==> src/rtl/serial_sub_pkg.sv <==
// Shared types and defaults for the bit-serial subtractor.
package serial_sub_pkg;

    // Operation phases: wait for operands, shift one bit per cycle, hold result.
    typedef enum logic [1:0] {
        IDLE  = 2'd0,
        SHIFT = 2'd1,
        DONE  = 2'd2
    } state_t;

    // Default operand/result width.
    localparam int DEFAULT_WIDTH = 8;

endpackage : serial_sub_pkg

==> src/rtl/serial_sub_fs_bit.sv <==
// One-bit full-subtractor cell: d = x - y - bi, bo = borrow out.
module fs_bit (
    input  logic x,
    input  logic y,
    input  logic bi,
    output logic d,
    output logic bo
);

    // Difference bit is the three-way parity of the inputs.
    assign d  = x ^ y ^ bi;

    // Borrow when y exceeds x, or when x equals y and a borrow comes in.
    assign bo = (~x & y) | (~(x ^ y) & bi);

endmodule : fs_bit

==> src/rtl/serial_sub.sv <==
// Bit-serial subtractor: captures a, b and bin, then resolves the difference
// one bit per clock (LSB first) through a single full-subtractor cell with a
// registered borrow. The result is held until the consumer takes it.
module serial_sub
    import serial_sub_pkg::*;
#(
    parameter int WIDTH = DEFAULT_WIDTH
) (
    input  logic             clk,
    input  logic             rst_n,
    input  logic             in_valid,
    output logic             in_ready,
    input  logic [WIDTH-1:0] a,
    input  logic [WIDTH-1:0] b,
    input  logic             bin,
    output logic             out_valid,
    input  logic             out_ready,
    output logic [WIDTH-1:0] diff,
    output logic             borrow_out
);

    // Counter only has to reach WIDTH-1, and it stops there instead of wrapping.
    localparam int CNT_W = (WIDTH > 1) ? $clog2(WIDTH) : 1;
    localparam logic [CNT_W-1:0] CNT_LAST = CNT_W'(WIDTH - 1);

    state_t             state_r;
    state_t             state_s;
    logic [WIDTH-1:0]   sa_r;
    logic [WIDTH-1:0]   sb_r;
    logic [WIDTH-1:0]   diff_r;
    logic               br_r;
    logic [CNT_W-1:0]   cnt_r;
    logic               d_s;
    logic               bo_s;
    logic               last_s;

    // The single subtract cell always looks at the current LSBs and borrow.
    fs_bit u_cell (
        .x  (sa_r[0]),
        .y  (sb_r[0]),
        .bi (br_r),
        .d  (d_s),
        .bo (bo_s)
    );

    // This SHIFT cycle processes the MSB, so the result is complete after it.
    assign last_s = (cnt_r == CNT_LAST);

    // State register; reset abandons any operation in flight.
    always_ff @(posedge clk or negedge rst_n) begin
        if (!rst_n) begin
            state_r <= IDLE;
        end else begin
            state_r <= state_s;
        end
    end

    // Next-state decode.
    always_comb begin
        state_s = state_r;
        case (state_r)
            IDLE: begin
                if (in_valid) begin
                    state_s = SHIFT;
                end else begin
                    state_s = IDLE;
                end
            end
            SHIFT: begin
                if (last_s) begin
                    state_s = DONE;
                end else begin
                    state_s = SHIFT;
                end
            end
            DONE: begin
                if (out_ready) begin
                    state_s = IDLE;
                end else begin
                    state_s = DONE;
                end
            end
            default: begin
                state_s = IDLE;
            end
        endcase
    end

    // Operand capture, serial shifting and borrow/counter update; all held in DONE.
    always_ff @(posedge clk or negedge rst_n) begin
        if (!rst_n) begin
            sa_r   <= '0;
            sb_r   <= '0;
            diff_r <= '0;
            br_r   <= 1'b0;
            cnt_r  <= '0;
        end else begin
            case (state_r)
                IDLE: begin
                    if (in_valid) begin
                        sa_r   <= a;
                        sb_r   <= b;
                        br_r   <= bin;
                        diff_r <= '0;
                        cnt_r  <= '0;
                    end
                end
                SHIFT: begin
                    sa_r   <= {1'b0, sa_r[WIDTH-1:1]};
                    sb_r   <= {1'b0, sb_r[WIDTH-1:1]};
                    diff_r <= {d_s, diff_r[WIDTH-1:1]};
                    br_r   <= bo_s;
                    if (!last_s) begin
                        cnt_r <= cnt_r + CNT_W'(1);
                    end
                end
                default: begin
                    sa_r   <= sa_r;
                    sb_r   <= sb_r;
                    diff_r <= diff_r;
                    br_r   <= br_r;
                    cnt_r  <= cnt_r;
                end
            endcase
        end
    end

    // Handshake flags come straight from the state register; data from flops.
    assign in_ready   = (state_r == IDLE);
    assign out_valid  = (state_r == DONE);
    assign diff       = diff_r;
    assign borrow_out = br_r;

endmodule : serial_sub

==> config.mk <==
export PLATFORM = ihp-sg13g2
export DESIGN_NAME = serial_sub
export DESIGN_NICKNAME = d
export VERILOG_FILES = /design/src/rtl/serial_sub_pkg.sv /design/src/rtl/serial_sub_fs_bit.sv /design/src/rtl/serial_sub.sv
export SDC_FILE = /design/constraint.sdc
export NUM_CORES = 1
export LEC_CHECK = 0
export BUFFER_PORTS_ARGS = -buffer_cell sg13g2_buf_2
export CAP_MARGIN = 10
export CORE_UTILIZATION = 55
export DETAILED_ROUTE_END_ITERATION = 7
export GPL_ROUTABILITY_DRIVEN = 0
export PLACE_DENSITY = 0.9
export SLEW_MARGIN = 15
export SYNTH_ARGS = -nofsm -noshare
export SYNTH_HDL_FRONTEND = slang
export SYNTH_SLANG_ARGS = --single-unit
==> constraint.sdc <==
create_clock -name clk -period 2.7 [get_ports clk]
set_clock_uncertainty 0.05 [all_clocks]
set_input_delay 0.27 -clock clk [delete_from_list [all_inputs] [get_ports clk]]
set_output_delay 0.27 -clock clk [all_outputs]
set_load 0.01 [all_outputs]
[Word-level counts from Yosys, hierarchy flattened]
Cells that the tools add are included.
Word-level totals
  flip-flop bits (word level): 30
  latch bits: 0
  memory bits (writable): 0
  memory bits (read-only): 0
  bits of input ports: 21
  output and inout port bits: 11
  logic and storage cells: 38
  memories: 0
Operators by class
  $add $sub $neg: 1
  multipliers: 0
  div/mod/pow operators: 0
  order comparisons: 0
  equality and inequality tests: 5
  shift operators: 0
  muxes and demuxes: 15
  bitwise logic cells: 7
  reduce and logical (&&, ||, !) cells: 4
Operators by type and width (number)
  8-bit case mux with 2 select lines: 3
  8-bit two-way mux: 3
  3-bit two-way mux: 2
  2-bit case mux with 3 select lines: 1
  3-bit case mux with 2 select lines: 1
  2-bit two-way mux: 2
  2-bit inequality test (second input constant): 2
  3-bit by 1-bit adder with 3-bit output (second input constant): 1
  3-bit equality test (second input constant): 1
  3-bit AND reduction: 1
  1-bit AND: 2
  2-bit by 1-bit equality test with 1-bit output (second input constant): 1
  2-bit equality test (second input constant): 1
  2-bit logical NOT: 1
  1-bit two-way mux: 2
  1-bit inverter: 2
  1-bit case mux with 2 select lines: 1
  2-bit AND reduction: 1
  2-bit nonzero test: 1
  1-bit XOR: 2
  1-bit OR: 1

[Logic depth before layout (Yosys ltp)]
Gate-level depths: netlist of run 1.
  depth after elaboration: 5
  gate-level depth with buffers: 5
  mapped depth without buffers: 3

[Modules after synthesis]
Synthesis of run 1 repeated with hierarchy kept, for this count alone.
Unflattened totals
  cell total of the unflattened synthesis: 139
  area total of the unflattened synthesis: 2615.8 µm²
By module, submodules not included
  serial_sub: instances 1, cells an instance 134, area an instance 2563.1 µm², sequential area each 1469.7 µm²
  fs_bit: instances 1, cells an instance 5, area an instance 52.6 µm², sequential area each 0.0 µm²

[Least setup slack after synthesis of run 1]
Ideal clock, no wire load.
  path type: flip-flop to flip-flop
  start point: register state_r[1]
  end point: register sb_r[0]
  setup time: 122 ps
  data arrival time: 702 ps
  required time: 2528 ps
  setup slack: 1827 ps
  cell stages (with the launch flop): 5
  buffers on the path: 1
  period minus slack after synthesis: 873 ps
  cell sequence: dfrbpq_1 -> nand2b_2 -> buf_8 -> mux2_1 -> mux2_1
On the way
  cells in the longest elaborated chain, start to end: 3
  elaborated cells between the ends (all ways): 6
  classes of those cells: eq/ne (2); mux (1); reduce/logical (3)
Ends and longest elaborated chain
  start: declaration: RTL line serial_sub.sv:26  | state_t state_r;
  start signal: assignment: RTL line serial_sub.sv:54  | state_r <= state_s;
  2-bit by 1-bit equality test with 1-bit output or 2-bit logical NOT (tied branches): RTL line serial_sub.sv:98  | case (state_r)
  2-bit nonzero test (no line) or 2-bit inequality test (tied branches)
  2-bit AND reduction (no line)
  end signal: assignment: RTL line serial_sub.sv:110  | sb_r <= {1'b0, sb_r[WIDTH-1:1]};
  end signal: assignment: RTL line serial_sub.sv:119  | sb_r <= sb_r;
  end: declaration: RTL line serial_sub.sv:29  | logic [WIDTH-1:0] sb_r;
Parallel ways exist; a longest one is shown, timed or not.
A chain may end at the register's enable or synchronous reset.

[Final worst setup path of run 1]
  start point: register state_r[0]
  end point: output port in_ready
On the way
  cells in the longest elaborated chain, start to end: 1
Ends and longest elaborated chain
  2-bit logical NOT: RTL line serial_sub.sv:129  | assign in_ready = (state_r == IDLE);
  end: declaration: RTL line serial_sub.sv:12  | output logic in_ready,
No other way between the ends.

==> results of run 1 <==
==> layout make-up <==
type | instances | area [sq um]
clock buffers | 9 | 81.65
multi-input cells | 84 | 1038
repair buffers | 44 | 375.6
flip-flops and latches | 30 | 1470
inverters | 5 | 27.22
clock inverters | 2 | 10.89
fillers | 219 | 1408
==> path summary, 6_finish.rpt <==
path | start | endpoint | slack (ps) | cells after the start
max | state_r[0] | in_ready | 1420 | 4
min | out_ready | state_r[1] | 160 | 3
max reg2reg | state_r[0] | sb_r[1] | 1420 | 4
min reg2reg | sb_r[2] | sb_r[2] | 250 | 2
max in group asynchronous | rst_n | diff[0] | 1940 | 3
min in group asynchronous | rst_n | sb_r[6] | 180 | 1
==> state kept, by name, indices dropped and copies added, names as in the netlist <==
| register | cells |
|---|---|
| borrow_out | 1 |
| cnt_r | 3 |
| state_r | 2 |
| sa_r | 8 |
| sb_r | 8 |
| diff | 8 |
==> critical path: stages, from the launching register on <==
cell,delay (ps)
dfrbpq_1,210
buf_1,170
buf_1,190
nor2_1,70
buf_2,90
==> metal layers <==
| metal | GRT usage | vias up |
|---|---|---|
| Metal5 | 0 | - |
| Metal4 | 0 | 0 |
| Metal3 | 0.09685 | 13 |
| Metal2 | 0.1649 | 451 |
| Metal1 | - | 556 |
==> Yosys cell counts (all sizes together) <==
cell type	n
a21o	10
inv	5
dfrbpq	30
a21oi	5
and2	7
xor2	1
nor2b	5
nor2	4
xnor2	1
nand2	4
nor4	1
buf	7
nor3	1
nand2b	5
and3	1
o21ai	11
mux2	24
a22oi	3
a221oi	1
==> per-stage QoR <==
stage / total power, mW / instances / hold slack, ps / setup WS (ps)
after CTS: 1.715 / 174 / 163.8 / 1413
after detailed placement: 1.550 / 163 / 236.8 / 1266
after global routing: 1.810 / 174 / 135.6 / 1300
final: 1.706 / 174 / 164.5 / 1419
after floorplan: 1.439 / 126 / 219.7 / 1827
after global placement: 1.527 / 163 / 232.0 / 1331
==> where the power goes <==
group | internal, mW | switching, mW | total (mW)
logic | 0.334 | 0.241 | 0.575
clock network | 0.0674 | 0.102 | 0.169
registers | 0.880 | 0.0817 | 0.962
total | 1.28 | 0.424 | 1.71
==> cells by family (layout without fill, tap and decap cells) <==
kind of cell | count (synthesis) | after routing | share of synthesized area
AOI/OAI and AO/OA | 30 | 30 | 0.1208
xor gates and xnor gates | 2 | 2 | 0.01098
buffers and inverters | 12 | 60 | 0.05148
DFF | 30 | 30 | 0.5560
muxes | 24 | 24 | 0.1647
and+or+nand+nor | 28 | 28 | 0.09609
==> results.cfg, run 1 <==
[logic_synthesis]
synth.largest_area_cell = dfrbpq_1
yosysTopAreaCellShare = 0.5560
yosys_register_bits = 30
synth.distinct_cells = 24
synth_area_per_cell_sq_um = 20.98
syn-cell-area_sq_um = 2644
ys_seq_area_frac = 0.5560
synth_area_leaders = dfrbpq_1, mux2_1, a21o_1
synth_cells = 126
syn_nets = 147
yosys_warnings = 1

[clocking]
cts-buffers-inserted = 9
cts_max_level = 3
cts_tree = done
holdBufCountCts = 0
ctsResizeCount = 0
cts-root-buf = buf_2
cts_max_path_buffers = 2
cts_setup_buffers = 0
insertion_delay_ps = 240
clock-sinks = 30
clk_pin_slew_ps = 60

[timing]
max_slew_margin = 0.8777
setup_violations = 0
hold_viol_final = 0
fmax_ghz = 0.7809
rsz0062_at_grt = false
fin_crit_sh = 0.4743
finalCriticalPeriod_ps = 1281
fanout_violations = 0
setup-tns-final_ps = 0
final-max-slew-violation-count = 0
worstMarginPinSlew_ps = 306.7

[grt]
antenna_found_initial = 0
grt_pass1_vias = 1159
grt_max_degree = 9
grt_pass1_wl_mm = 7.250
grt_usage = 0.06328
gr-total-overflow = 0

[setup_path]
worstSetupPathType = reg -> out
crit_fanout = 8
crit_path_start_kind = flip-flop
crit_required_ps = 2380
worst_setup_path_end_kind = output pin
cp_data_arrival_time_ps = 960

[drt]
top_layer_used = Metal4
viasPerCell = 5.862
dr_wl_metal3_mm = 1.848
drcViolationCount = 0
metal4_length_um = 68
num_vias = 1020
drtPass1Iterations = 4
drt_iter0_markers = 55
drt_wl_total_mm = 4.311
postRouteAntennaNets = 0
routedWlPerCell_um = 24.78
wl_metal2_mm = 2.394

[die]
io_pins = 32
dieArea_sq_um = 10880
start_util = 0.5993
row_count = 17
taps = 0
die_h_um = 104.3
die_w_um = 104.3
core_sq_um = 4411

[pwr]
power_leakage_nw = 104.3
power_density_nw_per_um2 = 568.1
max-vdd-ir-drop_uv = 3727

[placed_design]
dp_hpwl_mm = 3.362
placed_cell_area_sq_um = 2910
io_buffers = 31

[finish]
postLayoutCoreUtil = 0.6808
syn2layout_area_growth_pct = 13.59
final_cell_area_sq_um = 3003
diodes = 0
final_cell_mix = buf_2, dfrbpq_1, mux2_1, buf_1, o21ai_1
drive_gt1_frac = 0.2471
num-nets-final = 195
layout_commonest_cell = buf_2

[min_path]
hp-class = in -> reg

[flow_run]
max_cap_viol_count = 0

[status]
status = finished clean
(Power assumes the default switching activity.)
==> run 2, diff against run 1 <==
Settings changed: CORE_UTILIZATION 55 to 54, PLACE_DENSITY 0.9 to 0.88.
Clock period 2.7 ns to 1.32 ns, I/O delays scaled along.
==> run 2 against run 1 <==
  * Clock power grew to 2.7 times the previous value
  * Sequential cell count stayed put
  * Final area is 2.0% higher
  * Critical endpoint is now diff[3]
  * Largest power group unchanged
==> results.cfg, run 2 (synthesis results as in run 1) <==
[status]
status = finished clean

[setup_path]
cp_num_cells = 4
critPathCapture = diff[3]
r2r_start = state_r[0]
crit_family = buffers and inverters
path_cells = o21ai_1 > buf_2 > buf_1 > a21o_1
reg2reg_to = diff[3]
crit_fanout = 8
cp_slowest_cell = dfrbpq_1
max_stage_delay_ps = 220
path_buf_inv = 2
cp_data_arrival_time_ps = 1050
worst_setup_path_end_kind = flip-flop
r2r_cells = 4
r2r_slack_ps = 310
worstSetupPathType = reg -> reg
crit_required_ps = 1360
crit_path_start = state_r[0]
crit_path_start_kind = flip-flop

[timing]
final-max-slew-violation-count = 0
max_slew_margin = 0.9112
setup-tns-final_ps = 0
holdWs_ps = 71.36
finalCriticalPeriod_ps = 1014
setup_violations = 0
rsz0062_at_grt = false
hold_viol_final = 0
fin_crit_sh = 0.7682
fanout_violations = 0
fmax_ghz = 0.9861
worstMarginPinSlew_ps = 222.6

[die]
core_sq_um = 4736
taps = 0
die_w_um = 105.0
dieArea_sq_um = 11020
io_pins = 32
start_util = 0.5582
row_count = 18
die_h_um = 105.0

[drt]
postRouteAntennaNets = 0
drtPass1Iterations = 4
viasPerCell = 6.206
drt_iter0_markers = 65
drcViolationCount = 0
routedWlPerCell_um = 26.46
num_vias = 1086
drt_wl_total_mm = 4.631

[min_path]
hp-class = in -> reg
min_path_cells = 3

[finish]
syn2layout_area_growth_pct = 15.85
final_cell_area_sq_um = 3063
num-fill-cells = 227
final_cell_mix = buf_2, dfrbpq_1, mux2_1, buf_1, o21ai_1
diodes = 0
layout_commonest_cell = buf_2
instances_no_fill = 175
drive_gt1_frac = 0.2571
num-nets-final = 196

[placed_design]
dp_cells = 164
dp_hpwl_mm = 3.662
io_buffers = 31
placed_cell_area_sq_um = 2921

[pwr]
p_sw_frac = 0.2481
power_density_nw_per_um2 = 1194
pwr-share-seq = 0.543
p_int_mw = 2.749
power_switching_uw = 907.1
totalPowerFinal_mw = 3.656
max-vdd-ir-drop_uv = 12710
combPwrFrac = 0.331
pwr-share-clk = 0.126
power_leakage_nw = 124.2

[clocking]
holdBufCountCts = 0
cts_max_level = 3
clock-sinks = 30
cts_max_path_buffers = 2
cts_tree = done
cts-root-buf = buf_4
cts_setup_buffers = 0
ctsResizeCount = 0
insertion_delay_ps = 210
clk_pin_slew_ps = 40
cts-buffers-inserted = 9

[grt]
gr-total-overflow = 0
grt_usage = 0.06309
antenna_found_initial = 0
grt_pass1_wl_mm = 7.423
grt_max_degree = 9
grt_pass1_vias = 1128

[flow_run]
max_cap_viol_count = 0
run 2: metrics by stage:
step | util | setup WS, ps
after global placement | 0.6169 | 370.9
after global routing | 0.6467 | 197.3
after CTS | 0.6467 | 311.2
final | 0.6467 | 306.0
after detailed placement | 0.6169 | 325.5
after floorplan | - | 446.5
run 2: worst min-delay path, stage by stage:
cell and delay (ps):
buf_2 50, nor2b_1 30, a21o_1 80
run 2: layout make-up:
cell class	count	area, sq um	share of cell area
flip-flops and latches	30	1470	0.4799
multi-input cells	84	1038	0.3389
repair buffers	45	386.5	0.1262
clock buffers	9	130.6	0.04265
inverters	5	27.22	0.008886
clock inverters	2	10.89	0.003554
run 2: worst min path at each step:
stage	from	to	slack [ps]
3_3_place_gp	sb_r[2]	sb_r[2]	230
3_5_place_dp	sb_r[2]	sb_r[2]	250
2_1_floorplan	rst_n	borrow_out	180
5_1_grt	out_ready	state_r[1]	50
4_1_cts	out_ready	state_r[1]	60
6_report	out_ready	state_r[1]	70
run 2: power groups by stage:
stage | logic, mW | clock network (mW) | registers, mW
5_1_grt | 1.32 | 0.507 | 2.03
6_report | 1.21 | 0.461 | 1.99
3_3_place_gp | 1.15 | 0 | 1.98
4_1_cts | 1.22 | 0.465 | 1.99
3_5_place_dp | 1.20 | 0 | 2.00
2_1_floorplan | 0.978 | 0 | 1.96
run 2: routing by layer:
layer   global-route usage  up-vias  routed length (um)
Metal1                   -      565                   -
Metal2              0.1796      483                2669
Metal3             0.08383       38                1763
Metal4            0.001787        0                 198
Metal5                   0        -                   0
